This design was run with modified .lib files in place of the original ASAP7 PDK's. Gate delays, capacitances and power were changed (see the excerpt below), so these are not the results of the original ASAP7. The PDK's .lef, .gds and wire RC files are unchanged.

File: config.mk
export PLATFORM = asap7
export DESIGN_NAME = key_conditioner
export DESIGN_NICKNAME = d
export VERILOG_FILES = /design/src/rtl/key_conditioner.sv
export SDC_FILE = /design/constraint.sdc
export NUM_CORES = 1
export LEC_CHECK = 0
export BC_NLDM_LIB_FILES = /design/modified/asap7sc7p5t_AO_RVT_FF_nldm_211120.lib /design/modified/asap7sc7p5t_INVBUF_RVT_FF_nldm_220122.lib /design/modified/asap7sc7p5t_OA_RVT_FF_nldm_211120.lib /design/modified/asap7sc7p5t_SIMPLE_RVT_FF_nldm_211120.lib /design/modified/asap7sc7p5t_SEQ_RVT_FF_nldm_220123.lib
export BUFFER_PORTS_ARGS = -buffer_cell BUFx4_ASAP7_75t_R
export CAP_MARGIN = 20
export CORE_UTILIZATION = 35
export CORNER = BC
export DETAILED_ROUTE_END_ITERATION = 8
export GPL_TIMING_DRIVEN = 0
export PLACE_DENSITY = 0.64
export SLEW_MARGIN = 5
export SYNTH_ARGS = -nofsm -noshare
export SYNTH_HDL_FRONTEND = slang
export SYNTH_SLANG_ARGS = --single-unit
File: constraint.sdc
# times in ps, capacitances in fF
create_clock -name CP -period 440 [get_ports CP]
set_input_delay 88 -clock CP [delete_from_list [all_inputs] [get_ports CP]]
set_output_delay 88 -clock CP [all_outputs]
set_load 1 [all_outputs]
File: src/rtl/key_conditioner.sv
// Push-button front end: 2-flop sync, per-key debounce, single-owner press pulses.
// Define KEY_AUTO_REPEAT_EN to add up/down auto-repeat while held.
module key_conditioner #(
  parameter int DEBOUNCE_CYC     = 2_000_000,
  parameter int REPEAT_DELAY_CYC = 50_000_000,
  parameter int REPEAT_RATE_CYC  = 10_000_000
) (
  input  logic       CP,
  input  logic       _CR,
  input  logic [4:0] key_raw,
  output logic       left_p,
  output logic       right_p,
  output logic       up_p,
  output logic       down_p,
  output logic       apply_p,
  output logic [2:0] held_key
);

  localparam int MAX_DR = (REPEAT_DELAY_CYC > REPEAT_RATE_CYC) ? REPEAT_DELAY_CYC : REPEAT_RATE_CYC;
  localparam int MAX_P  = (DEBOUNCE_CYC > MAX_DR) ? DEBOUNCE_CYC : MAX_DR;
  localparam int CNT_W  = (MAX_P > 2) ? $clog2(MAX_P) : 1;
  localparam logic [CNT_W-1:0] DEB_TERM = CNT_W'(DEBOUNCE_CYC - 1);
`ifdef KEY_AUTO_REPEAT_EN
  localparam logic [CNT_W-1:0] DLY_TERM  = CNT_W'(REPEAT_DELAY_CYC - 1);
  localparam logic [CNT_W-1:0] RATE_TERM = CNT_W'(REPEAT_RATE_CYC - 1);
`endif

  typedef enum logic [1:0] {IDLE, HOLD, REPEAT} state_t;

  logic [4:0] sync0_q, sync1_q, deb_q, deb_dly_q;
  logic [4:0] rise;

  always_ff @(posedge CP or posedge _CR) begin
    if (_CR) begin
      sync0_q   <= '0;
      sync1_q   <= '0;
      deb_dly_q <= '0;
    end else begin
      sync0_q   <= key_raw;
      sync1_q   <= sync0_q;
      deb_dly_q <= deb_q;
    end
  end

  // Any disagreement that does not persist DEBOUNCE_CYC cycles restarts the count.
  for (genvar i = 0; i < 5; i++) begin : g_deb
    logic [CNT_W-1:0] cnt_q;
    logic             lvl_q;
    always_ff @(posedge CP or posedge _CR) begin
      if (_CR) begin
        cnt_q <= '0;
        lvl_q <= 1'b0;
      end else if (sync1_q[i] == lvl_q) begin
        cnt_q <= '0;
      end else if (cnt_q == DEB_TERM) begin
        lvl_q <= sync1_q[i];
        cnt_q <= '0;
      end else begin
        cnt_q <= cnt_q + 1'b1;
      end
    end
    assign deb_q[i] = lvl_q;
  end

  assign rise = deb_q & ~deb_dly_q;

  // Ascending scan so the highest bit (apply) wins.
  logic [2:0] pick_code;
  logic [4:0] pick_oh;
  always_comb begin
    pick_code = '0;
    pick_oh   = '0;
    for (int i = 0; i < 5; i++) begin
      if (rise[i]) begin
        pick_code = 3'(i + 1);
        pick_oh   = 5'b00001 << i;
      end
    end
  end

  state_t     state_q;
  logic [2:0] owner_q;
  logic [4:0] pulse_q;
  logic       own_lvl;

  always_comb begin
    case (owner_q)
      3'd1:    own_lvl = deb_q[0];
      3'd2:    own_lvl = deb_q[1];
      3'd3:    own_lvl = deb_q[2];
      3'd4:    own_lvl = deb_q[3];
      3'd5:    own_lvl = deb_q[4];
      default: own_lvl = 1'b0;
    endcase
  end

`ifdef KEY_AUTO_REPEAT_EN
  logic [CNT_W-1:0] tmr_q;
  logic [4:0]       own_oh;
  logic             is_ud;
  assign is_ud  = (owner_q == 3'd3) || (owner_q == 3'd4);
  assign own_oh = (owner_q == 3'd4) ? 5'b01000 : 5'b00100;
`endif

  always_ff @(posedge CP or posedge _CR) begin
    if (_CR) begin
      state_q <= IDLE;
      owner_q <= '0;
      pulse_q <= '0;
`ifdef KEY_AUTO_REPEAT_EN
      tmr_q   <= '0;
`endif
    end else begin
      pulse_q <= '0;
      case (state_q)
        IDLE: begin
          if (|rise) begin
            pulse_q <= pick_oh;
            owner_q <= pick_code;
            state_q <= HOLD;
`ifdef KEY_AUTO_REPEAT_EN
            tmr_q   <= '0;
`endif
          end
        end
        HOLD: begin
          // Release is checked first so it always beats a repeat falling due.
          if (!own_lvl) begin
            state_q <= IDLE;
            owner_q <= '0;
          end
`ifdef KEY_AUTO_REPEAT_EN
          else if (tmr_q == DLY_TERM) begin
            tmr_q <= '0;
            if (is_ud) begin
              pulse_q <= own_oh;
              state_q <= REPEAT;
            end
          end else begin
            tmr_q <= tmr_q + 1'b1;
          end
`endif
        end
`ifdef KEY_AUTO_REPEAT_EN
        REPEAT: begin
          if (!own_lvl) begin
            state_q <= IDLE;
            owner_q <= '0;
          end else if (tmr_q == RATE_TERM) begin
            pulse_q <= own_oh;
            tmr_q   <= '0;
          end else begin
            tmr_q <= tmr_q + 1'b1;
          end
        end
`endif
        default: begin
          state_q <= IDLE;
          owner_q <= '0;
        end
      endcase
    end
  end

  assign {apply_p, up_p, down_p, left_p, right_p} = pulse_q;
  assign held_key = owner_q;

endmodule

File: asap7_excerpts/config.mk
# From asap7/config.mk (excerpt)
# The design's config.mk overrides what is set with ?=.
export DONT_USE_CELLS          = *x1p*_ASAP7* *xp*_ASAP7*
export DONT_USE_CELLS          += SDF* ICG*
export IO_PLACER_H             ?= M4
export IO_PLACER_V             ?= M5
export MIN_ROUTING_LAYER       ?= M2
export MIN_CLK_ROUTING_LAYER   ?= M4
export MAX_ROUTING_LAYER       ?= M7
File: asap7_excerpts/tech.lef
# From asap7/lef/asap7_tech_1x_201209.lef (excerpt)
LAYER M2
  TYPE ROUTING ;
  DIRECTION HORIZONTAL ;
  WIDTH 0.018 ;
  PITCH 0.045 0.036 ;
END M2
LAYER M3
  TYPE ROUTING ;
  DIRECTION VERTICAL ;
  PITCH 0.036 ;
  WIDTH 0.018 ;
END M3
LAYER M4
  TYPE ROUTING ;
  DIRECTION HORIZONTAL ;
  PITCH 0.048 ;
  WIDTH 0.024 ;
END M4
LAYER M5
  TYPE ROUTING ;
  DIRECTION VERTICAL ;
  PITCH 0.048 ;
  WIDTH 0.024 ;
END M5
LAYER M6
  TYPE ROUTING ;
  DIRECTION HORIZONTAL ;
  PITCH 0.064 ;
  WIDTH 0.032 ;
END M6
LAYER M7
  TYPE ROUTING ;
  DIRECTION VERTICAL ;
  PITCH 0.064 ;
  WIDTH 0.032 ;
  TYPE ROUTING ;
  DIRECTION VERTICAL ;
END M7
# From asap7/lef/asap7sc7p5t_28_R_1x_220121a.lef (excerpt)
SITE asap7sc7p5t
  CLASS CORE ;
  SIZE 0.054 BY 0.270 ;
END asap7sc7p5t
File: asap7_excerpts/setRC.tcl
# From asap7/setRC.tcl (excerpt)
# kohm/um and fF/um, for estimates until the routed wires are extracted.
set_layer_rc -layer M2 -resistance 4.62311E-02 -capacitance 1.84542E-01
set_layer_rc -layer M3 -resistance 3.63251E-02 -capacitance 1.53955E-01
set_layer_rc -layer M4 -resistance 2.03083E-02 -capacitance 1.89434E-01
set_layer_rc -layer M5 -resistance 1.93005E-02 -capacitance 1.71593E-01
set_layer_rc -layer M6 -resistance 1.18619E-02 -capacitance 1.76146E-01
set_layer_rc -layer M7 -resistance 1.25311E-02 -capacitance 1.47030E-01
set_wire_rc -signal -resistance 3.23151E-02 -capacitance 1.73323E-01
set_wire_rc -clock -resistance 5.13971E-02 -capacitance 1.44549E-01
File: asap7_excerpts/modified/cells.lib
/* Modified .lib (not the original ASAP7 values) */
/* An excerpt, not the whole library; the values are the modified ones that the flow read. It holds,
   for a selection of cell families, the type with the most instances after synthesis (run 1). Some
   cells of the worst setup path after synthesis (run 1) are included. Some of that path's arcs have
   their delay table, with only the index points near the path's slews and loads. Further tables are
   examples, with their first few index points only. All files have the units and conditions of the
   first. Everything else is left out. */
/* /design/modified/asap7sc7p5t_AO_RVT_FF_nldm_211120.lib (modified) */
library (asap7sc7p5t_AO_RVT_FF_nldm_211120) {
  delay_model : table_lookup;
  capacitive_load_unit (1,ff);
  leakage_power_unit : "1pW";
  time_unit : "1ps";
  voltage_unit : "1V";
  nom_voltage : 0.77;
  lu_table_template (delay_template_7x7_x1) {
    variable_1 : input_net_transition;
    variable_2 : total_output_net_capacitance;
  }
  cell (AO21x1_ASAP7_75t_R) {
    area : 0.08748;
    leakage_power () {
      value : 173.052;
    }
    pin (Y) {
      direction : output;
      function : "(A1 * A2) + (B)";
      timing () {
        related_pin : "A1";
        timing_sense : positive_unate;
        timing_type : combinational;
        cell_rise (delay_template_7x7_x1) {
          index_1 ("5, 10");
          index_2 ("0.72, 1.44");
          values ( \
            "17.2277, 20.4058", \
            "18.4544, 21.6377" \
          );
        }
      }
    }
    pin (A1) {
      direction : input;
      capacitance : 0.669609;
      rise_capacitance : 0.669609;
      fall_capacitance : 0.660525;
    }
    pin (A2) {
      direction : input;
      capacitance : 0.684907;
      rise_capacitance : 0.684907;
      fall_capacitance : 0.684721;
    }
    pin (B) {
      direction : input;
      capacitance : 0.68522;
      rise_capacitance : 0.676963;
      fall_capacitance : 0.68522;
    }
  }
}
/* /design/modified/asap7sc7p5t_INVBUF_RVT_FF_nldm_220122.lib (modified) */
library (asap7sc7p5t_INVBUF_RVT_FF_nldm_211120) {
  lu_table_template (delay_template_7x7_x1) {
    variable_1 : input_net_transition;
    variable_2 : total_output_net_capacitance;
  }
  cell (BUFx2_ASAP7_75t_R) {
    area : 0.0729;
    leakage_power () {
      value : 98.2858;
    }
    pin (Y) {
      direction : output;
      function : "A";
    }
    pin (A) {
      direction : input;
      capacitance : 0.859793;
      rise_capacitance : 0.859793;
      fall_capacitance : 0.859292;
    }
  }
  cell (BUFx3_ASAP7_75t_R) {
    area : 0.08748;
    pin (Y) {
      direction : output;
      function : "A";
      timing () {
        related_pin : "A";
        timing_sense : positive_unate;
        timing_type : combinational;
        cell_fall (delay_template_7x7_x1) {
          index_1 ("10, 20, 40, 80");
          index_2 ("5.76, 11.52");
          values ( \
            "14.6694, 18.5571", \
            "17.1688, 21.0668", \
            "21.0832, 25.0579", \
            "26.564, 30.6319" \
          );
        }
      }
    }
    pin (A) {
      direction : input;
      capacitance : 1.03333;
      rise_capacitance : 1.03312;
      fall_capacitance : 1.03333;
    }
  }
  cell (INVx1_ASAP7_75t_R) {
    area : 0.04374;
    leakage_power () {
      value : 58.383;
    }
    pin (Y) {
      direction : output;
      function : "!A";
      timing () {
        related_pin : "A";
        timing_sense : negative_unate;
        timing_type : combinational;
        cell_rise (delay_template_7x7_x1) {
          index_1 ("5, 10");
          index_2 ("0.72, 1.44, 2.88");
          values ( \
            "4.06697, 5.61338, 8.64149", \
            "5.22433, 6.9302, 9.94468" \
          );
        }
      }
    }
    pin (A) {
      direction : input;
      capacitance : 0.875156;
      rise_capacitance : 0.875108;
      fall_capacitance : 0.875156;
    }
  }
}
/* /design/modified/asap7sc7p5t_OA_RVT_FF_nldm_211120.lib (modified) */
library (asap7sc7p5t_OA_RVT_FF_nldm_211120) {
  lu_table_template (delay_template_7x7_x1) {
    variable_1 : input_net_transition;
    variable_2 : total_output_net_capacitance;
  }
  cell (OAI21x1_ASAP7_75t_R) {
    area : 0.11664;
    leakage_power () {
      value : 113.553;
    }
    pin (Y) {
      direction : output;
      function : "(!A1 * !A2) + (!B)";
      timing () {
        related_pin : "A1";
        timing_sense : negative_unate;
        timing_type : combinational;
        cell_rise (delay_template_7x7_x1) {
          index_1 ("5, 10");
          index_2 ("0.72, 1.44");
          values ( \
            "6.25176, 7.82283", \
            "7.48621, 9.03263" \
          );
        }
      }
    }
    pin (A1) {
      direction : input;
      capacitance : 1.32595;
      rise_capacitance : 1.32595;
      fall_capacitance : 1.31066;
    }
    pin (A2) {
      direction : input;
      capacitance : 1.15444;
      rise_capacitance : 1.15304;
      fall_capacitance : 1.15444;
    }
    pin (B) {
      direction : input;
      capacitance : 1.47541;
      rise_capacitance : 1.47475;
      fall_capacitance : 1.47541;
    }
  }
}
/* /design/modified/asap7sc7p5t_SIMPLE_RVT_FF_nldm_211120.lib (modified) */
library (asap7sc7p5t_SIMPLE_RVT_FF_nldm_250407) {
  lu_table_template (delay_template_7x7) {
    variable_1 : input_net_transition;
    variable_2 : total_output_net_capacitance;
  }
  power_lut_template (power_template_7x7) {
    variable_1 : input_transition_time;
    variable_2 : total_output_net_capacitance;
  }
  cell (AND2x2_ASAP7_75t_R) {
    area : 0.08748;
    pin (Y) {
      direction : output;
      function : "(A * B)";
      timing () {
        related_pin : "B";
        timing_sense : positive_unate;
        timing_type : combinational;
        cell_rise (delay_template_7x7) {
          index_1 ("5, 10");
          index_2 ("1.44, 2.88, 5.76");
          values ( \
            "17.6086, 20.6474, 25.8723", \
            "19.369, 22.3946, 27.6357" \
          );
        }
      }
    }
    pin (A) {
      direction : input;
      capacitance : 0.672977;
      rise_capacitance : 0.672977;
      fall_capacitance : 0.659541;
    }
    pin (B) {
      direction : input;
      capacitance : 0.686643;
      rise_capacitance : 0.685605;
      fall_capacitance : 0.686643;
    }
  }
  cell (AND3x1_ASAP7_75t_R) {
    area : 0.08748;
    cell_leakage_power : 86.4063;
    leakage_power () {
      value : 86.4063;
    }
    pin (Y) {
      direction : output;
      function : "(A * B * C)";
      internal_power () {
        related_pin : "C";
        rise_power (power_template_7x7) {
          index_1 ("5, 10, 20");
          index_2 ("0.72, 1.44");
          values ( \
            "0.264351, 0.27153", \
            "0.256556, 0.263658", \
            "0.249324, 0.25397" \
          );
        }
      }
    }
    pin (A) {
      direction : input;
      capacitance : 0.777453;
      rise_capacitance : 0.776382;
      fall_capacitance : 0.777453;
    }
    pin (B) {
      direction : input;
      capacitance : 0.728812;
      rise_capacitance : 0.728812;
      fall_capacitance : 0.715518;
    }
    pin (C) {
      direction : input;
      capacitance : 0.768046;
      rise_capacitance : 0.768046;
      fall_capacitance : 0.753839;
    }
  }
  cell (NAND2x1_ASAP7_75t_R) {
    area : 0.08748;
    cell_leakage_power : 90.5483;
    leakage_power () {
      value : 90.5483;
    }
    pin (Y) {
      direction : output;
      function : "(!A) + (!B)";
      timing () {
        related_pin : "A";
        timing_sense : negative_unate;
        timing_type : combinational;
        cell_rise (delay_template_7x7) {
          index_1 ("5, 10, 20");
          index_2 ("0.72, 1.44, 2.88");
          values ( \
            "9.92632, 12.4892, 17.4711", \
            "12.0243, 14.6025, 19.6183", \
            "15.7367, 18.8044, 24.0179" \
          );
        }
      }
      internal_power () {
        related_pin : "B";
        rise_power (power_template_7x7) {
          index_1 ("5, 10, 20");
          index_2 ("0.72, 1.44");
          values ( \
            "0.178704, 0.195382", \
            "0.162989, 0.177458", \
            "0.157433, 0.166089" \
          );
        }
      }
    }
    pin (A) {
      direction : input;
      capacitance : 1.0574;
      rise_capacitance : 1.0574;
      fall_capacitance : 1.0244;
    }
    pin (B) {
      direction : input;
      capacitance : 1.05894;
      rise_capacitance : 1.05736;
      fall_capacitance : 1.05894;
    }
  }
  cell (NOR2x1_ASAP7_75t_R) {
    area : 0.08748;
    cell_leakage_power : 83.0299;
    leakage_power () {
      value : 83.0299;
    }
    pin (Y) {
      direction : output;
      function : "(!A * !B)";
      timing () {
        related_pin : "A";
        timing_sense : negative_unate;
        timing_type : combinational;
        cell_rise (delay_template_7x7) {
          index_1 ("5, 10");
          index_2 ("0.72, 1.44");
          values ( \
            "7.82545, 10.0042", \
            "9.23107, 11.4793" \
          );
        }
      }
    }
    pin (A) {
      direction : input;
      capacitance : 1.40538;
      rise_capacitance : 1.35805;
      fall_capacitance : 1.40538;
    }
    pin (B) {
      direction : input;
      capacitance : 1.42441;
      rise_capacitance : 1.42441;
      fall_capacitance : 1.42188;
    }
  }
  cell (OR3x1_ASAP7_75t_R) {
    area : 0.08748;
    cell_leakage_power : 151.438;
    leakage_power () {
      value : 151.438;
    }
    pin (Y) {
      direction : output;
      function : "(A) + (B) + (C)";
      timing () {
        related_pin : "A";
        timing_sense : positive_unate;
        timing_type : combinational;
        cell_fall (delay_template_7x7) {
          index_1 ("5, 10, 20");
          index_2 ("1.44, 2.88");
          values ( \
            "27.7607, 33.5024", \
            "29.4103, 35.1608", \
            "33.2528, 39.0035" \
          );
        }
      }
    }
    pin (A) {
      direction : input;
      capacitance : 0.862877;
      rise_capacitance : 0.862877;
      fall_capacitance : 0.861256;
    }
    pin (B) {
      direction : input;
      capacitance : 0.809407;
      rise_capacitance : 0.793927;
      fall_capacitance : 0.809407;
    }
    pin (C) {
      direction : input;
      capacitance : 0.853074;
      rise_capacitance : 0.835775;
      fall_capacitance : 0.853074;
    }
  }
  cell (OR4x1_ASAP7_75t_R) {
    area : 0.10206;
    pin (Y) {
      direction : output;
      function : "(A) + (B) + (C) + (D)";
      timing () {
        related_pin : "C";
        timing_sense : positive_unate;
        timing_type : combinational;
        cell_fall (delay_template_7x7) {
          index_1 ("5, 10, 20");
          index_2 ("0.72, 1.44, 2.88");
          values ( \
            "33.7649, 37.6561, 44.007", \
            "34.9709, 38.8442, 45.2023", \
            "37.3564, 41.2248, 47.5833" \
          );
        }
      }
    }
    pin (A) {
      direction : input;
      capacitance : 0.867148;
      rise_capacitance : 0.867148;
      fall_capacitance : 0.865102;
    }
    pin (B) {
      direction : input;
      capacitance : 0.810011;
      rise_capacitance : 0.79483;
      fall_capacitance : 0.810011;
    }
    pin (C) {
      direction : input;
      capacitance : 0.808281;
      rise_capacitance : 0.791559;
      fall_capacitance : 0.808281;
    }
    pin (D) {
      direction : input;
      capacitance : 0.832185;
      rise_capacitance : 0.814004;
      fall_capacitance : 0.832185;
    }
  }
  cell (OR5x1_ASAP7_75t_R) {
    area : 0.11664;
    pin (Y) {
      direction : output;
      function : "(A) + (B) + (C) + (D) + (E)";
      timing () {
        related_pin : "A";
        timing_sense : positive_unate;
        timing_type : combinational;
        cell_fall (delay_template_7x7) {
          index_1 ("20, 40, 80");
          index_2 ("0.72, 1.44");
          values ( \
            "38.2454, 42.5399", \
            "44.9888, 49.3605", \
            "55.1186, 59.3625" \
          );
        }
      }
    }
    pin (A) {
      direction : input;
      capacitance : 0.748889;
      rise_capacitance : 0.748889;
      fall_capacitance : 0.746376;
    }
    pin (B) {
      direction : input;
      capacitance : 0.689671;
      rise_capacitance : 0.674631;
      fall_capacitance : 0.689671;
    }
    pin (C) {
      direction : input;
      capacitance : 0.687026;
      rise_capacitance : 0.671256;
      fall_capacitance : 0.687026;
    }
    pin (D) {
      direction : input;
      capacitance : 0.687562;
      rise_capacitance : 0.670567;
      fall_capacitance : 0.687562;
    }
    pin (E) {
      direction : input;
      capacitance : 0.741377;
      rise_capacitance : 0.723299;
      fall_capacitance : 0.741377;
    }
  }
  cell (TIEHIx1_ASAP7_75t_R) {
    area : 0.04374;
    cell_leakage_power : 0.890791;
    leakage_power () {
      value : 0.890791;
    }
    pin (H) {
      direction : output;
      function : "1";
    }
  }
  cell (XOR2x2_ASAP7_75t_R) {
    area : 0.16038;
    cell_leakage_power : 266.547;
    leakage_power () {
      value : 266.547;
    }
    pin (Y) {
      direction : output;
      function : "(A * !B) + (!A * B)";
      timing () {
        related_pin : "B";
        timing_sense : non_unate;
        timing_type : combinational;
        cell_rise (delay_template_7x7) {
          index_1 ("20, 40");
          index_2 ("1.44, 2.88, 5.76");
          values ( \
            "31.7546, 34.6928, 39.7008", \
            "36.7148, 39.6399, 44.6414" \
          );
        }
      }
    }
    pin (A) {
      direction : input;
      capacitance : 1.44395;
      rise_capacitance : 1.33214;
      fall_capacitance : 1.44395;
    }
    pin (B) {
      direction : input;
      capacitance : 1.56852;
      rise_capacitance : 1.56852;
      fall_capacitance : 1.55904;
    }
  }
}
/* /design/modified/asap7sc7p5t_SEQ_RVT_FF_nldm_220123.lib (modified) */
library (asap7sc7p5t_SEQ_RVT_FF_nldm_220123) {
  lu_table_template (delay_template_7x7) {
    variable_1 : input_net_transition;
    variable_2 : total_output_net_capacitance;
  }
  power_lut_template (passive_power_template_7x1) {
    variable_1 : input_transition_time;
  }
  cell (DFFASRHQNx1_ASAP7_75t_R) {
    area : 0.37908;
    leakage_power () {
      value : 183.044;
    }
    pin (QN) {
      direction : output;
      function : "IQN";
      timing () {
        related_pin : "CLK";
        timing_sense : non_unate;
        timing_type : rising_edge;
        cell_fall (delay_template_7x7) {
          index_1 ("5, 10");
          index_2 ("1.44, 2.88, 5.76, 11.52");
          values ( \
            "40.8451, 47.2242, 56.9538, 72.645", \
            "42.3977, 48.7774, 58.5041, 74.1947" \
          );
        }
      }
    }
    pin (CLK) {
      direction : input;
      capacitance : 0.588688;
      rise_capacitance : 0.588688;
      fall_capacitance : 0.588461;
      internal_power () {
        when : "(!D * !RESETN * !SETN * !QN)";
        rise_power (passive_power_template_7x1) {
          index_1 ("5, 10, 20");
          values ( \
            "0.197355, 0.194499, 0.191733" \
          );
        }
      }
    }
    pin (D) {
      direction : input;
      capacitance : 0.729412;
      rise_capacitance : 0.729412;
      fall_capacitance : 0.725998;
    }
    pin (RESETN) {
      direction : input;
      capacitance : 0.939404;
      rise_capacitance : 0.939404;
      fall_capacitance : 0.936355;
    }
    pin (SETN) {
      direction : input;
      capacitance : 1.36242;
      rise_capacitance : 1.35967;
      fall_capacitance : 1.36242;
    }
    ff (IQN,IQNN) {
      clear : "!SETN";
      clocked_on : "CLK";
      next_state : "!D";
      preset : "!RESETN";
    }
  }
}
Results with the modified .lib:
* The excerpt's cells in the synthesized netlist (run 1)
** Instances and area
- DFFASRHQNx1 :: number 159, total area 60.274 um^2
- AND3x1 :: number 80, total area 6.998 um^2
- NAND2x1 :: number 64, total area 5.599 um^2
- OR3x1 :: number 61, total area 5.336 um^2
- OAI21x1 :: number 45, total area 5.249 um^2
- INVx1 :: number 41, total area 1.793 um^2
- AND2x2 :: number 39, total area 3.412 um^2
- XOR2x2 :: number 30, total area 4.811 um^2
- OR4x1 :: number 29, total area 2.960 um^2
- NOR2x1 :: number 13, total area 1.137 um^2
- BUFx2 :: number 12, total area 0.875 um^2
- OR5x1 :: number 10, total area 1.166 um^2
- BUFx3 :: number 5, total area 0.437 um^2
- AO21x1 :: number 4, total area 0.350 um^2
- TIEHIx1 :: number 1, total area 0.044 um^2
- types not in the excerpt (20) :: number 104, total area 11.431 um^2
- all cells :: number 697, total area 111.872 um^2

* Slew, load and delay along the worst setup path after synthesis (run 1)
OpenSTA, ideal clock, no wires.
** Launch
- Path type :: register to register
- Launch clock arrival :: 0.0 ps
** Arc by arc
- DFFASRHQNx1 :: timing arc CLK -> QN, edge in and out rise -> fall, slew at the input 0.0 ps, load capacitance 5.02 fF, arc delay 52.9 ps, arrival at the output 52.9 ps
- OR5x1 :: timing arc A -> Y, edge in and out fall -> fall, slew at the input 37.3 ps, load capacitance 1.03 fF, arc delay 46.0 ps, arrival at the output 98.9 ps
- BUFx3 :: timing arc A -> Y, edge in and out fall -> fall, slew at the input 18.1 ps, load capacitance 6.90 fF, arc delay 17.5 ps, arrival at the output 116.4 ps
- OR4x1 :: timing arc C -> Y, edge in and out fall -> fall, slew at the input 12.0 ps, load capacitance 2.70 fF, arc delay 44.9 ps, arrival at the output 161.3 ps
- BUFx3 :: timing arc A -> Y, edge in and out fall -> fall, slew at the input 27.7 ps, load capacitance 8.94 fF, arc delay 20.8 ps, arrival at the output 182.1 ps
- OR3x1 :: timing arc A -> Y, edge in and out fall -> fall, slew at the input 14.8 ps, load capacitance 2.31 fF, arc delay 34.7 ps, arrival at the output 216.8 ps
- XOR2x2 :: timing arc B -> Y, edge in and out fall -> rise, slew at the input 22.4 ps, load capacitance 0.69 fF, arc delay 30.8 ps, arrival at the output 247.6 ps
- AND2x2 :: timing arc B -> Y, edge in and out rise -> rise, slew at the input 7.8 ps, load capacitance 0.73 fF, arc delay 17.1 ps, arrival at the output 264.8 ps
** End of the path
- Data arrival time :: 264.8 ps
- Required time :: 425.1 ps
- Slack :: 160.3 ps

Results with the modified .lib:
==> results.sh, run 1 <==
export IMPL_synthTopCellsByArea="DFFASRHQNx1 54%, AND3x1 6.3%, NAND2x1 5.0%"
export IMPL_place_area_um2=125
export IMPL_rsz0062_at_grt="no"
export IMPL_worst_setup_path_type="reg -> reg"
export IMPL_ant_nets=0
export IMPL_cts_htree_levels=4
export IMPL_synth_largest_area_cell="DFFASRHQNx1"
export IMPL_wl_per_cell_um=1.71
export IMPL_initial_core_util_pct=35.8
export IMPL_hold_buffers=0
export IMPL_drtIter0Drc=153
export IMPL_clock_sinks=159
export IMPL_swShare_pct=49.2
export IMPL_finalSetupViolCount=0
export IMPL_rows=65
export IMPL_grt_max_degree=54
export IMPL_critPathRequiredTime_ps=484
export IMPL_final_hold_viol_count=0
export IMPL_via_count=6963
export IMPL_grt_pass1_vias=6480
export IMPL_vias_per_cell=6.73
export IMPL_crit_path_end_kind="flop"
export IMPL_wl_um=1770
export IMPL_grt_pass1_wl_um=2980
export IMPL_instances_no_fill=1034
export IMPL_drive_gt1_share_pct=23.0
export IMPL_drc=0
export IMPL_cts_setup_buffers=0
export IMPL_internal_power_mw=0.323
export IMPL_finalCritPeriodShare_pct=67.3
export IMPL_syn_area_um2=112
export IMPL_cts_tree="done"
export IMPL_grt_overflow=0
export IMPL_ys_types=35
export IMPL_gp_congestion=0.523
export IMPL_fin_crit_ps=296
export IMPL_syn_inst=697
export IMPL_dr_pass1_iters=4
export IMPL_hp_class="in -> reg"
export IMPL_clock_skew_ps=4.55
export IMPL_drv_cap=0
export IMPL_synth_area_per_cell_um2=0.161
export IMPL_pre_cts_ws_ps=146
export IMPL_arrival_ps=340
export IMPL_gr_usage_all_layers_pct=5.73
export IMPL_ys_warn_count=1
export IMPL_die_h_um=19.9
export IMPL_post_cts_resized=0
export IMPL_slew_violations=0
export IMPL_outcome="finished clean"
export IMPL_seq_power_share_pct=30.7
export IMPL_maxSlewHeadroom_pct=67.9
export IMPL_vdd_drop_max_mv=2.91
export IMPL_dieArea_um2=395
export IMPL_final_cell_mix="159 x DFFASRHQNx1, 159 x TIEHIx1, 80 x AND3x1"
export IMPL_setup_slack_ps=144
export IMPL_io_pins=15
export IMPL_pwr_share_comb_pct=8.0
export IMPL_tritoncts_num_buffers=17
export IMPL_max_stage_delay_ps=58
export IMPL_setup_tns_ps=0
export IMPL_area_delta_synth_final_pct=16.3
export IMPL_antenna_cells=0
export IMPL_clockBufferDepth=2
export IMPL_design_area_um2=130
export IMPL_power_density_nw_per_um2=4890
export IMPL_hpwlAfterDp_um=1250
export IMPL_switching_power_mw=0.313
export IMPL_max_freq_ghz=3.37
export IMPL_coreArea_um2=313
export IMPL_ys_seq_elements=159
export IMPL_die_x_um=19.9
export IMPL_dp_cells=1002
export IMPL_cp_start_kind="flop"
export IMPL_pwr_share_clk_pct=61.4
export IMPL_tightest_slew_ps=103
export IMPL_cts_root_buffer="BUFx4"
export IMPL_power_total_mw=0.636
export IMPL_fin_util_pct=41.6
export IMPL_synth_top_area_share_pct=53.9
export IMPL_fill_cells=1523
export IMPL_cellLeakagePower_nw=81.7
export IMPL_hold_depth=1
export IMPL_rr_worst_depth=6
export IMPL_whs_ps=29.2
export IMPL_clk_latency_ps=59
export IMPL_slowest_stage="DFFASRHQNx1"
export IMPL_path_cells="OR5x1 -> BUFx3 -> OR4x1 -> OR3x1 -> XOR2x2 -> AND2x2"
export IMPL_io_buffers=14
export IMPL_worst_path_max_fanout=6
export IMPL_nNetsFinal=898
export IMPL_ys_seq_area_share_pct=53.9
export IMPL_path_clk_slew_ps=12
[final timing paths]
kind	start	end	slack, ps
max	g_deb[2].cnt_q[0]$_DFF_PP0_	g_deb[2].cnt_q[19]$_DFF_PP0_	144
min	key_raw[3]	sync0_q[3]$_DFF_PP0_	29
max reg2reg	g_deb[2].cnt_q[0]$_DFF_PP0_	g_deb[2].cnt_q[19]$_DFF_PP0_	144
min reg2reg	sync0_q[1]$_DFF_PP0_	sync1_q[1]$_DFF_PP0_	32
max in group asynchronous	_CR	g_deb[0].cnt_q[3]$_DFF_PP0_	289
min in group asynchronous	_CR	g_deb[1].cnt_q[3]$_DFF_PP0_	38
[cell families after synthesis]
kind of cell	share of synthesized area (%)
buffers and inverters	2.91
XOR/XNOR	4.87
AO/OA/AOI/OAI	9.10
AND/OR/NAND/NOR	29.2
other	0.0391
flip-flops	53.9
[state kept, by name, indices dropped and copies added (netlist names)]
register,cells
g_deb.cnt_q,130
deb_dly_q,5
g_deb.lvl_q,5
pulse_q,5
sync0_q,5
sync1_q,5
held_key,3
state_q,1
[synthesized netlist by cell type (all sizes together)]
master and count:
OA21 13, AO22 1, OA211 16, OR2 28
OAI22 1, AO32 2, AOI211 2, NOR3 1
AND4 13, OR4 30, XNOR2 4, TIEHI 1
INV 41, NAND2 64, DFFASRHQN 159, AND3 83
AO222 1, NOR2 13, OAI21 45, AND5 9
AND2 39, BUF 18, AO21 4, OR3 64
AOI21 3, OR5 12, XOR2 30
[power groups by stage]
stage / sequential (mW) / combinational [mW] / clock [mW]
after floorplan: 0.199 / 0.0421 / 0
after global placement: 0.200 / 0.0475 / 0
after detailed placement: 0.199 / 0.0508 / 0
after CTS: 0.195 / 0.0509 / 0.398
after global routing: 0.195 / 0.0547 / 0.413
final: 0.195 / 0.0508 / 0.390
[critical path: cells and delay by family (launching register included)]
| kind | cells | cell delay, ps |
|---|---|---|
| buffers and inverters | 1 | 18 |
| XOR/XNOR | 1 | 37 |
| flip-flops | 1 | 58 |
| AND/OR/NAND/NOR | 4 | 167 |
[layer usage]
layer,global-route usage (%),up-vias,routed length [µm]
M1,-,2683,-
M2,13.6,4009,738
M3,11.6,244,892
M4,1.36,27,104
M5,1.44,0,28
M6,0,0,0
M7,0,-,0
[cell type report]
type | instances | area (µm²) | area share (%)
sequential | 159 | 60.3 | 46.3
multi-input combinational | 478 | 48.3 | 37.1
tie | 159 | 6.95 | 5.35
clock buffer | 21 | 3.79 | 2.91
tap | 130 | 3.79 | 2.91
timing repair buffer | 17 | 2.74 | 2.11
inverter | 41 | 1.82 | 1.40
buffer | 18 | 1.46 | 1.12
clock inverter | 11 | 0.948 | 0.729
Power figures use the tool's default switching activity.
==> run 2, diff against run 1 <==
PLACE_DENSITY = 0.66   (was 0.64)
clock period = 240 ps   (was 440 ps; I/O delays follow)
Results with the modified .lib:
==> run 2 against run 1 <==
Sequential share of layout area fell by 3.6 points. Fmax increased by 9.1%. Sequential power grew 79%. Cell count up 11%. Combinational power rose by 120%. Utilization is 3.5 points higher. Count of clock-buffer cells in the layout down 2. Critical path depth unchanged. Flip-flop and latch count unchanged. Non-clock buffer count increased by 114. Worst hold slack worse by 22 ps. The flow now finishes with violations (negative setup slack).
==> results.sh, run 2 (same netlist as run 1, synthesis figures left out) <==
export IMPL_outcome="complete, but fails checks"
export IMPL_violations="negative setup slack"
export IMPL_clock_skew_ps=5.99
export IMPL_io_pins=15
export IMPL_clk_latency_ps=61
export IMPL_clockBufferDepth=2
export IMPL_cts_root_buffer="BUFx4"
export IMPL_antenna_cells=0
export IMPL_dieArea_um2=395
export IMPL_clock_sinks=159
export IMPL_place_area_um2=125
export IMPL_cts_htree_levels=4
export IMPL_grt_max_degree=59
export IMPL_path_cells="OR5x1 -> OR4x1 -> BUFx3 -> OR4x1 -> NAND2x1 -> AND3x2"
export IMPL_nNetsFinal=1012
export IMPL_die_h_um=19.9
export IMPL_gp_congestion=0.529
export IMPL_final_cell_mix="159 x DFFASRHQNx1, 159 x TIEHIx1, 100 x BUFx3"
export IMPL_grt_pass1_vias=6896
export IMPL_finalSetupViolCount=68
export IMPL_area_delta_synth_final_pct=26.1
export IMPL_maxSlewHeadroom_pct=62.2
export IMPL_regMostFlops="g_deb.cnt_q"
export IMPL_hp_class="in -> reg"
export IMPL_crit_top_cell="OR4x1"
export IMPL_grt_pass1_wl_um=3190
export IMPL_design_area_um2=141
export IMPL_fill_cells=1489
export IMPL_gr_usage_all_layers_pct=6.11
export IMPL_cellLeakagePower_nw=104
export IMPL_route_m4_wl_um=134
export IMPL_power_density_nw_per_um2=8270
export IMPL_drive_gt1_share_pct=33.1
export IMPL_max_stage_delay_ps=53
export IMPL_max_freq_ghz=3.68
export IMPL_drtIter0Drc=189
export IMPL_drc=0
export IMPL_hpwlAfterDp_um=1240
export IMPL_crit_path_end_kind="flop"
export IMPL_ff_latch_area_um2=60.3
export IMPL_ant_nets=0
export IMPL_m2_length_um=776
export IMPL_tritoncts_num_buffers=17
export IMPL_cp_start_kind="flop"
export IMPL_setup_slack_ps=-31.6
export IMPL_vdd_drop_max_mv=6.17
export IMPL_coreArea_um2=313
export IMPL_critPathRequiredTime_ps=283
export IMPL_slew_violations=0
export IMPL_multi_input_area_um2=49.2
export IMPL_arrival_ps=314
export IMPL_rsz0062_at_grt="yes"
export IMPL_fin_crit_ps=272
export IMPL_worst_path_max_fanout=7
export IMPL_wl_um=1920
export IMPL_initial_core_util_pct=35.8
export IMPL_path_clk_slew_ps=15
export IMPL_wl_m3_um=985
export IMPL_wl_per_cell_um=1.67
export IMPL_setup_tns_ps=-859
export IMPL_slowest_stage="OR5x1"
export IMPL_dr_pass1_iters=4
export IMPL_drv_cap=0
export IMPL_finalCritPeriodShare_pct=113
export IMPL_largest_reg_flops=130
export IMPL_worst_setup_path_type="reg -> reg"
export IMPL_vias_per_cell=6.67
export IMPL_rows=65
export IMPL_die_x_um=19.9
export IMPL_grt_overflow=0
export IMPL_io_buffers=14
export IMPL_via_count=7657
export IMPL_tightest_slew_ps=121
export IMPL_final_hold_viol_count=0
export IMPL_cts_tree="done"
## run 2: path summary, 6_finish.rpt
check                                       startpoint                      endpoint  slack (ps)  depth (start not counted)
max in group asynchronous                          _CR   g_deb[4].cnt_q[9]$_DFF_PP0_         115                          4
max                        g_deb[2].cnt_q[0]$_DFF_PP0_  g_deb[2].cnt_q[13]$_DFF_PP0_         -32                          6
max reg2reg                g_deb[2].cnt_q[0]$_DFF_PP0_  g_deb[2].cnt_q[13]$_DFF_PP0_         -32                          6
min reg2reg                       sync0_q[1]$_DFF_PP0_          sync1_q[1]$_DFF_PP0_          30                          1
min in group asynchronous                          _CR          sync0_q[1]$_DFF_PP0_          10                          2
min                                         key_raw[0]          sync0_q[0]$_DFF_PP0_           7                          3
## run 2: through the flow
step | worst slack, ps | hold slack (ps) | total power, mW | std cells | util [%]
after floorplan | -39.6 | 30.9 | 0.441 | 855 | -
after global placement | -51.4 | 31.7 | 0.452 | 999 | 39.8
after detailed placement | -52.1 | 32.2 | 0.457 | 1001 | 40.1
after CTS | -34.8 | 6.46 | 1.18 | 1126 | 44.4
after global routing | -37.0 | 4.54 | 1.22 | 1148 | 45.1
final | -31.6 | 6.86 | 1.17 | 1148 | 45.1
## run 2: power by group
part | leakage [nW] | internal [mW] | switching (mW) | total, mW
sequential | 15.5 | 0.342 | 0.00840 | 0.350
clock | 5.10 | 0.221 | 0.485 | 0.706
combinational | 83.9 | 0.0237 | 0.0871 | 0.111
## run 2: layer usage
metal  global-route usage, %  share of wire, %
M7                         0                 0
M6                         0                 0
M5                      1.23               1.3
M4                      1.73               7.0
M3                      12.2                51
M2                      14.6                40
## run 2: cell type report
type | count | area share [%]
well taps | 130 | 2.69
multi-input cells | 478 | 34.9
inverters | 41 | 1.29
tie cells | 159 | 4.93
plain buffers | 17 | 1.09
flip-flops and latches | 159 | 42.7
clock inverters | 13 | 0.734
repair buffers | 132 | 9.11
clock buffers | 19 | 2.52
## run 2: timing repair
action	4_1_cts	5_1_grt
endpoints found under the hold margin	5	0
hold buffers	10	0
pin swaps	61	38
setup endpoints to repair	88	79
cloned	1	0
resized for setup	20	8
setup buffers	83	25
## run 2: critical path, delay by kind of cell (launching register included)
family / cells / cell delay (ps)
AND/OR/NAND/NOR: 5 / 187
flip-flops: 1 / 46
buffers and inverters: 1 / 21
==> run 3, diff against run 2 <==
CTS_CLUSTER_SIZE = 20   (was not set)
RECOVER_POWER = 50   (was not set)
Results with the modified .lib:
==> run 3 against run 2 <==
The flow finishes with violations (max-capacitance violations, negative setup slack). Count of clock-buffer cells in the layout unchanged. Register-to-register slack barely moved. Cell count is the same. Sequential power hardly changed. First-iteration DRC count decreased by 4.2%. Clock skew fell by 0.10 ps. Setup slack got worse by 0.15 ps. Highest routed layer unchanged. Sequential share of layout area up 0.12 points. Routed wire length fell by 0.10%. Via count is essentially flat.
==> results.sh, run 3 (same netlist as run 1, synthesis figures left out) <==
export IMPL_path_clk_slew_ps=15
export IMPL_critPathRequiredTime_ps=283
export IMPL_vdd_drop_max_mv=5.45
export IMPL_clockBufferDepth=2
export IMPL_whs_ps=6.97
export IMPL_design_area_um2=141
export IMPL_die_x_um=19.9
export IMPL_dr_pass1_iters=4
export IMPL_finalCritPeriodShare_pct=113
export IMPL_wl_um=1920
export IMPL_switching_power_mw=0.580
export IMPL_pre_cts_ws_ps=-52.1
export IMPL_pwr_share_clk_pct=60.6
export IMPL_slew_violations=0
export IMPL_area_delta_synth_final_pct=25.7
export IMPL_largest_reg_flops=130
export IMPL_arrival_ps=314
export IMPL_regMostFlops="g_deb.cnt_q"
export IMPL_swShare_pct=49.7
export IMPL_clock_sinks=159
export IMPL_violations="max-capacitance violations, negative setup slack"
export IMPL_fin_crit_ps=272
export IMPL_grt_overflow=0
export IMPL_cp_start_kind="flop"
export IMPL_grt_pass1_vias=6896
export IMPL_cellLeakagePower_nw=104
export IMPL_antenna_cells=0
export IMPL_coreArea_um2=313
export IMPL_final_cell_mix="159 x DFFASRHQNx1, 159 x TIEHIx1, 101 x BUFx3"
export IMPL_rsz0062_at_grt="yes"
export IMPL_m2_length_um=774
export IMPL_worst_setup_path_type="reg -> reg"
export IMPL_io_pins=15
export IMPL_crit_path_end_kind="flop"
export IMPL_grt_pass1_wl_um=3190
export IMPL_hold_start="key_raw[0]"
export IMPL_worst_path_max_fanout=7
export IMPL_r2r_start="g_deb[2].cnt_q[0]$_DFF_PP0_"
export IMPL_route_m4_wl_um=136
export IMPL_rr_worst_depth=6
export IMPL_setup_slack_ps=-31.8
export IMPL_cts_tree="done"
export IMPL_ant_nets=0
export IMPL_finalSetupViolCount=105
export IMPL_drive_gt1_share_pct=33.0
export IMPL_wl_per_cell_um=1.67
export IMPL_dieArea_um2=395
export IMPL_clk_latency_ps=61
export IMPL_hp_class="in -> reg"
export IMPL_seq_power_share_pct=30.1
export IMPL_power_density_nw_per_um2=8280
export IMPL_maxSlewHeadroom_pct=5.02
export IMPL_internal_power_mw=0.586
export IMPL_worst_r2r_setup_slack_ps=-32
export IMPL_cts_htree_levels=4
export IMPL_gp_congestion=0.529
export IMPL_max_freq_ghz=3.68
export IMPL_gr_usage_all_layers_pct=6.11
export IMPL_grt_max_degree=59
export IMPL_initial_core_util_pct=35.8
export IMPL_drc=0
export IMPL_outcome="complete, but fails checks"
export IMPL_die_h_um=19.9
export IMPL_cp_startpoint="g_deb[2].cnt_q[0]$_DFF_PP0_"
export IMPL_drv_cap=1
export IMPL_nNetsFinal=1012
export IMPL_hpwlAfterDp_um=1240
export IMPL_clock_skew_ps=5.88
export IMPL_place_area_um2=125
export IMPL_drtIter0Drc=181
export IMPL_via_count=7652
export IMPL_cts_root_buffer="BUFx4"
export IMPL_tritoncts_num_buffers=17
export IMPL_vias_per_cell=6.67
export IMPL_tightest_slew_ps=304
export IMPL_pwr_share_comb_pct=9.4
export IMPL_wl_m3_um=984
export IMPL_rr_endpoint="g_deb[2].cnt_q[13]$_DFF_PP0_"
export IMPL_io_buffers=14
export IMPL_cp_endpoint="g_deb[2].cnt_q[13]$_DFF_PP0_"
export IMPL_final_hold_viol_count=0
export IMPL_rows=65
==> run 3: critical path, stage by stage, from the launching register on <==
cell	delay, ps
DFFASRHQNx1	46
OR5x1	53
OR4x1	50
BUFx3	21
OR4x1	43
NAND2x1	15
AND3x2	26
==> run 3: worst min-delay path by stage <==
stage / slack (ps) / cells past startpoint / endpoint
after global routing: 5 / 3 / sync0_q[0]$_DFF_PP0_
after floorplan: 31 / 1 / sync1_q[0]$_DFF_PP0_
after global placement: 32 / 1 / sync1_q[3]$_DFF_PP0_
final: 7 / 3 / sync0_q[0]$_DFF_PP0_
after CTS: 6 / 3 / sync0_q[0]$_DFF_PP0_
after detailed placement: 32 / 1 / sync1_q[3]$_DFF_PP0_
==> run 3: final cells by class <==
cell class	count	area, µm²
Buffer	17	1.53
Clock buffer	19	3.56
Clock inverter	13	1.04
Fill cell	1491	172
Inverter	41	1.79
Multi-Input combinational cell	478	49.2
Sequential cell	159	60.3
Tap cell	130	3.79
Tie cell	159	6.95
Timing Repair Buffer	132	12.5
==> run 3: per-stage QoR <==
step	cells	util [%]	total power, mW	TNS (ps)
after global placement	999	39.8	0.452	-2459
after floorplan	855	-	0.441	-1458
after detailed placement	1001	40.1	0.457	-2397
after global routing	1148	45.0	1.22	-1779
final	1148	45.0	1.17	-1102
after CTS	1126	44.4	1.18	-855
==> run 3: what timing repair did <==
| action | 4_1_cts | 5_1_grt |
|---|---|---|
| setup buffers | 83 | 25 |
| setup endpoints to repair | 88 | 79 |
| gates resized for setup | 20 | 8 |
| gates cloned | 1 | 0 |
| pin swaps | 61 | 38 |
| endpoints found under the hold margin | 5 | 0 |
| hold buffers | 10 | 0 |
==> run 3: per-layer routing <==
| metal | GRT usage, % | part of all wire (%) |
|---|---|---|
| M7 | 0 | 0 |
| M6 | 0 | 0 |
| M5 | 1.23 | 1.3 |
| M4 | 1.73 | 7.1 |
| M3 | 12.2 | 51 |
| M2 | 14.6 | 40 |
==> run 3: power by group through the flow <==
| stage | Combinational [mW] | Clock, mW | Sequential [mW] |
|---|---|---|---|
| 6_report | 0.109 | 0.706 | 0.350 |
| 5_1_grt | 0.117 | 0.750 | 0.351 |
| 4_1_cts | 0.110 | 0.717 | 0.351 |
| 3_5_place_dp | 0.0916 | 0 | 0.365 |
| 3_3_place_gp | 0.0870 | 0 | 0.365 |
| 2_1_floorplan | 0.0772 | 0 | 0.364 |
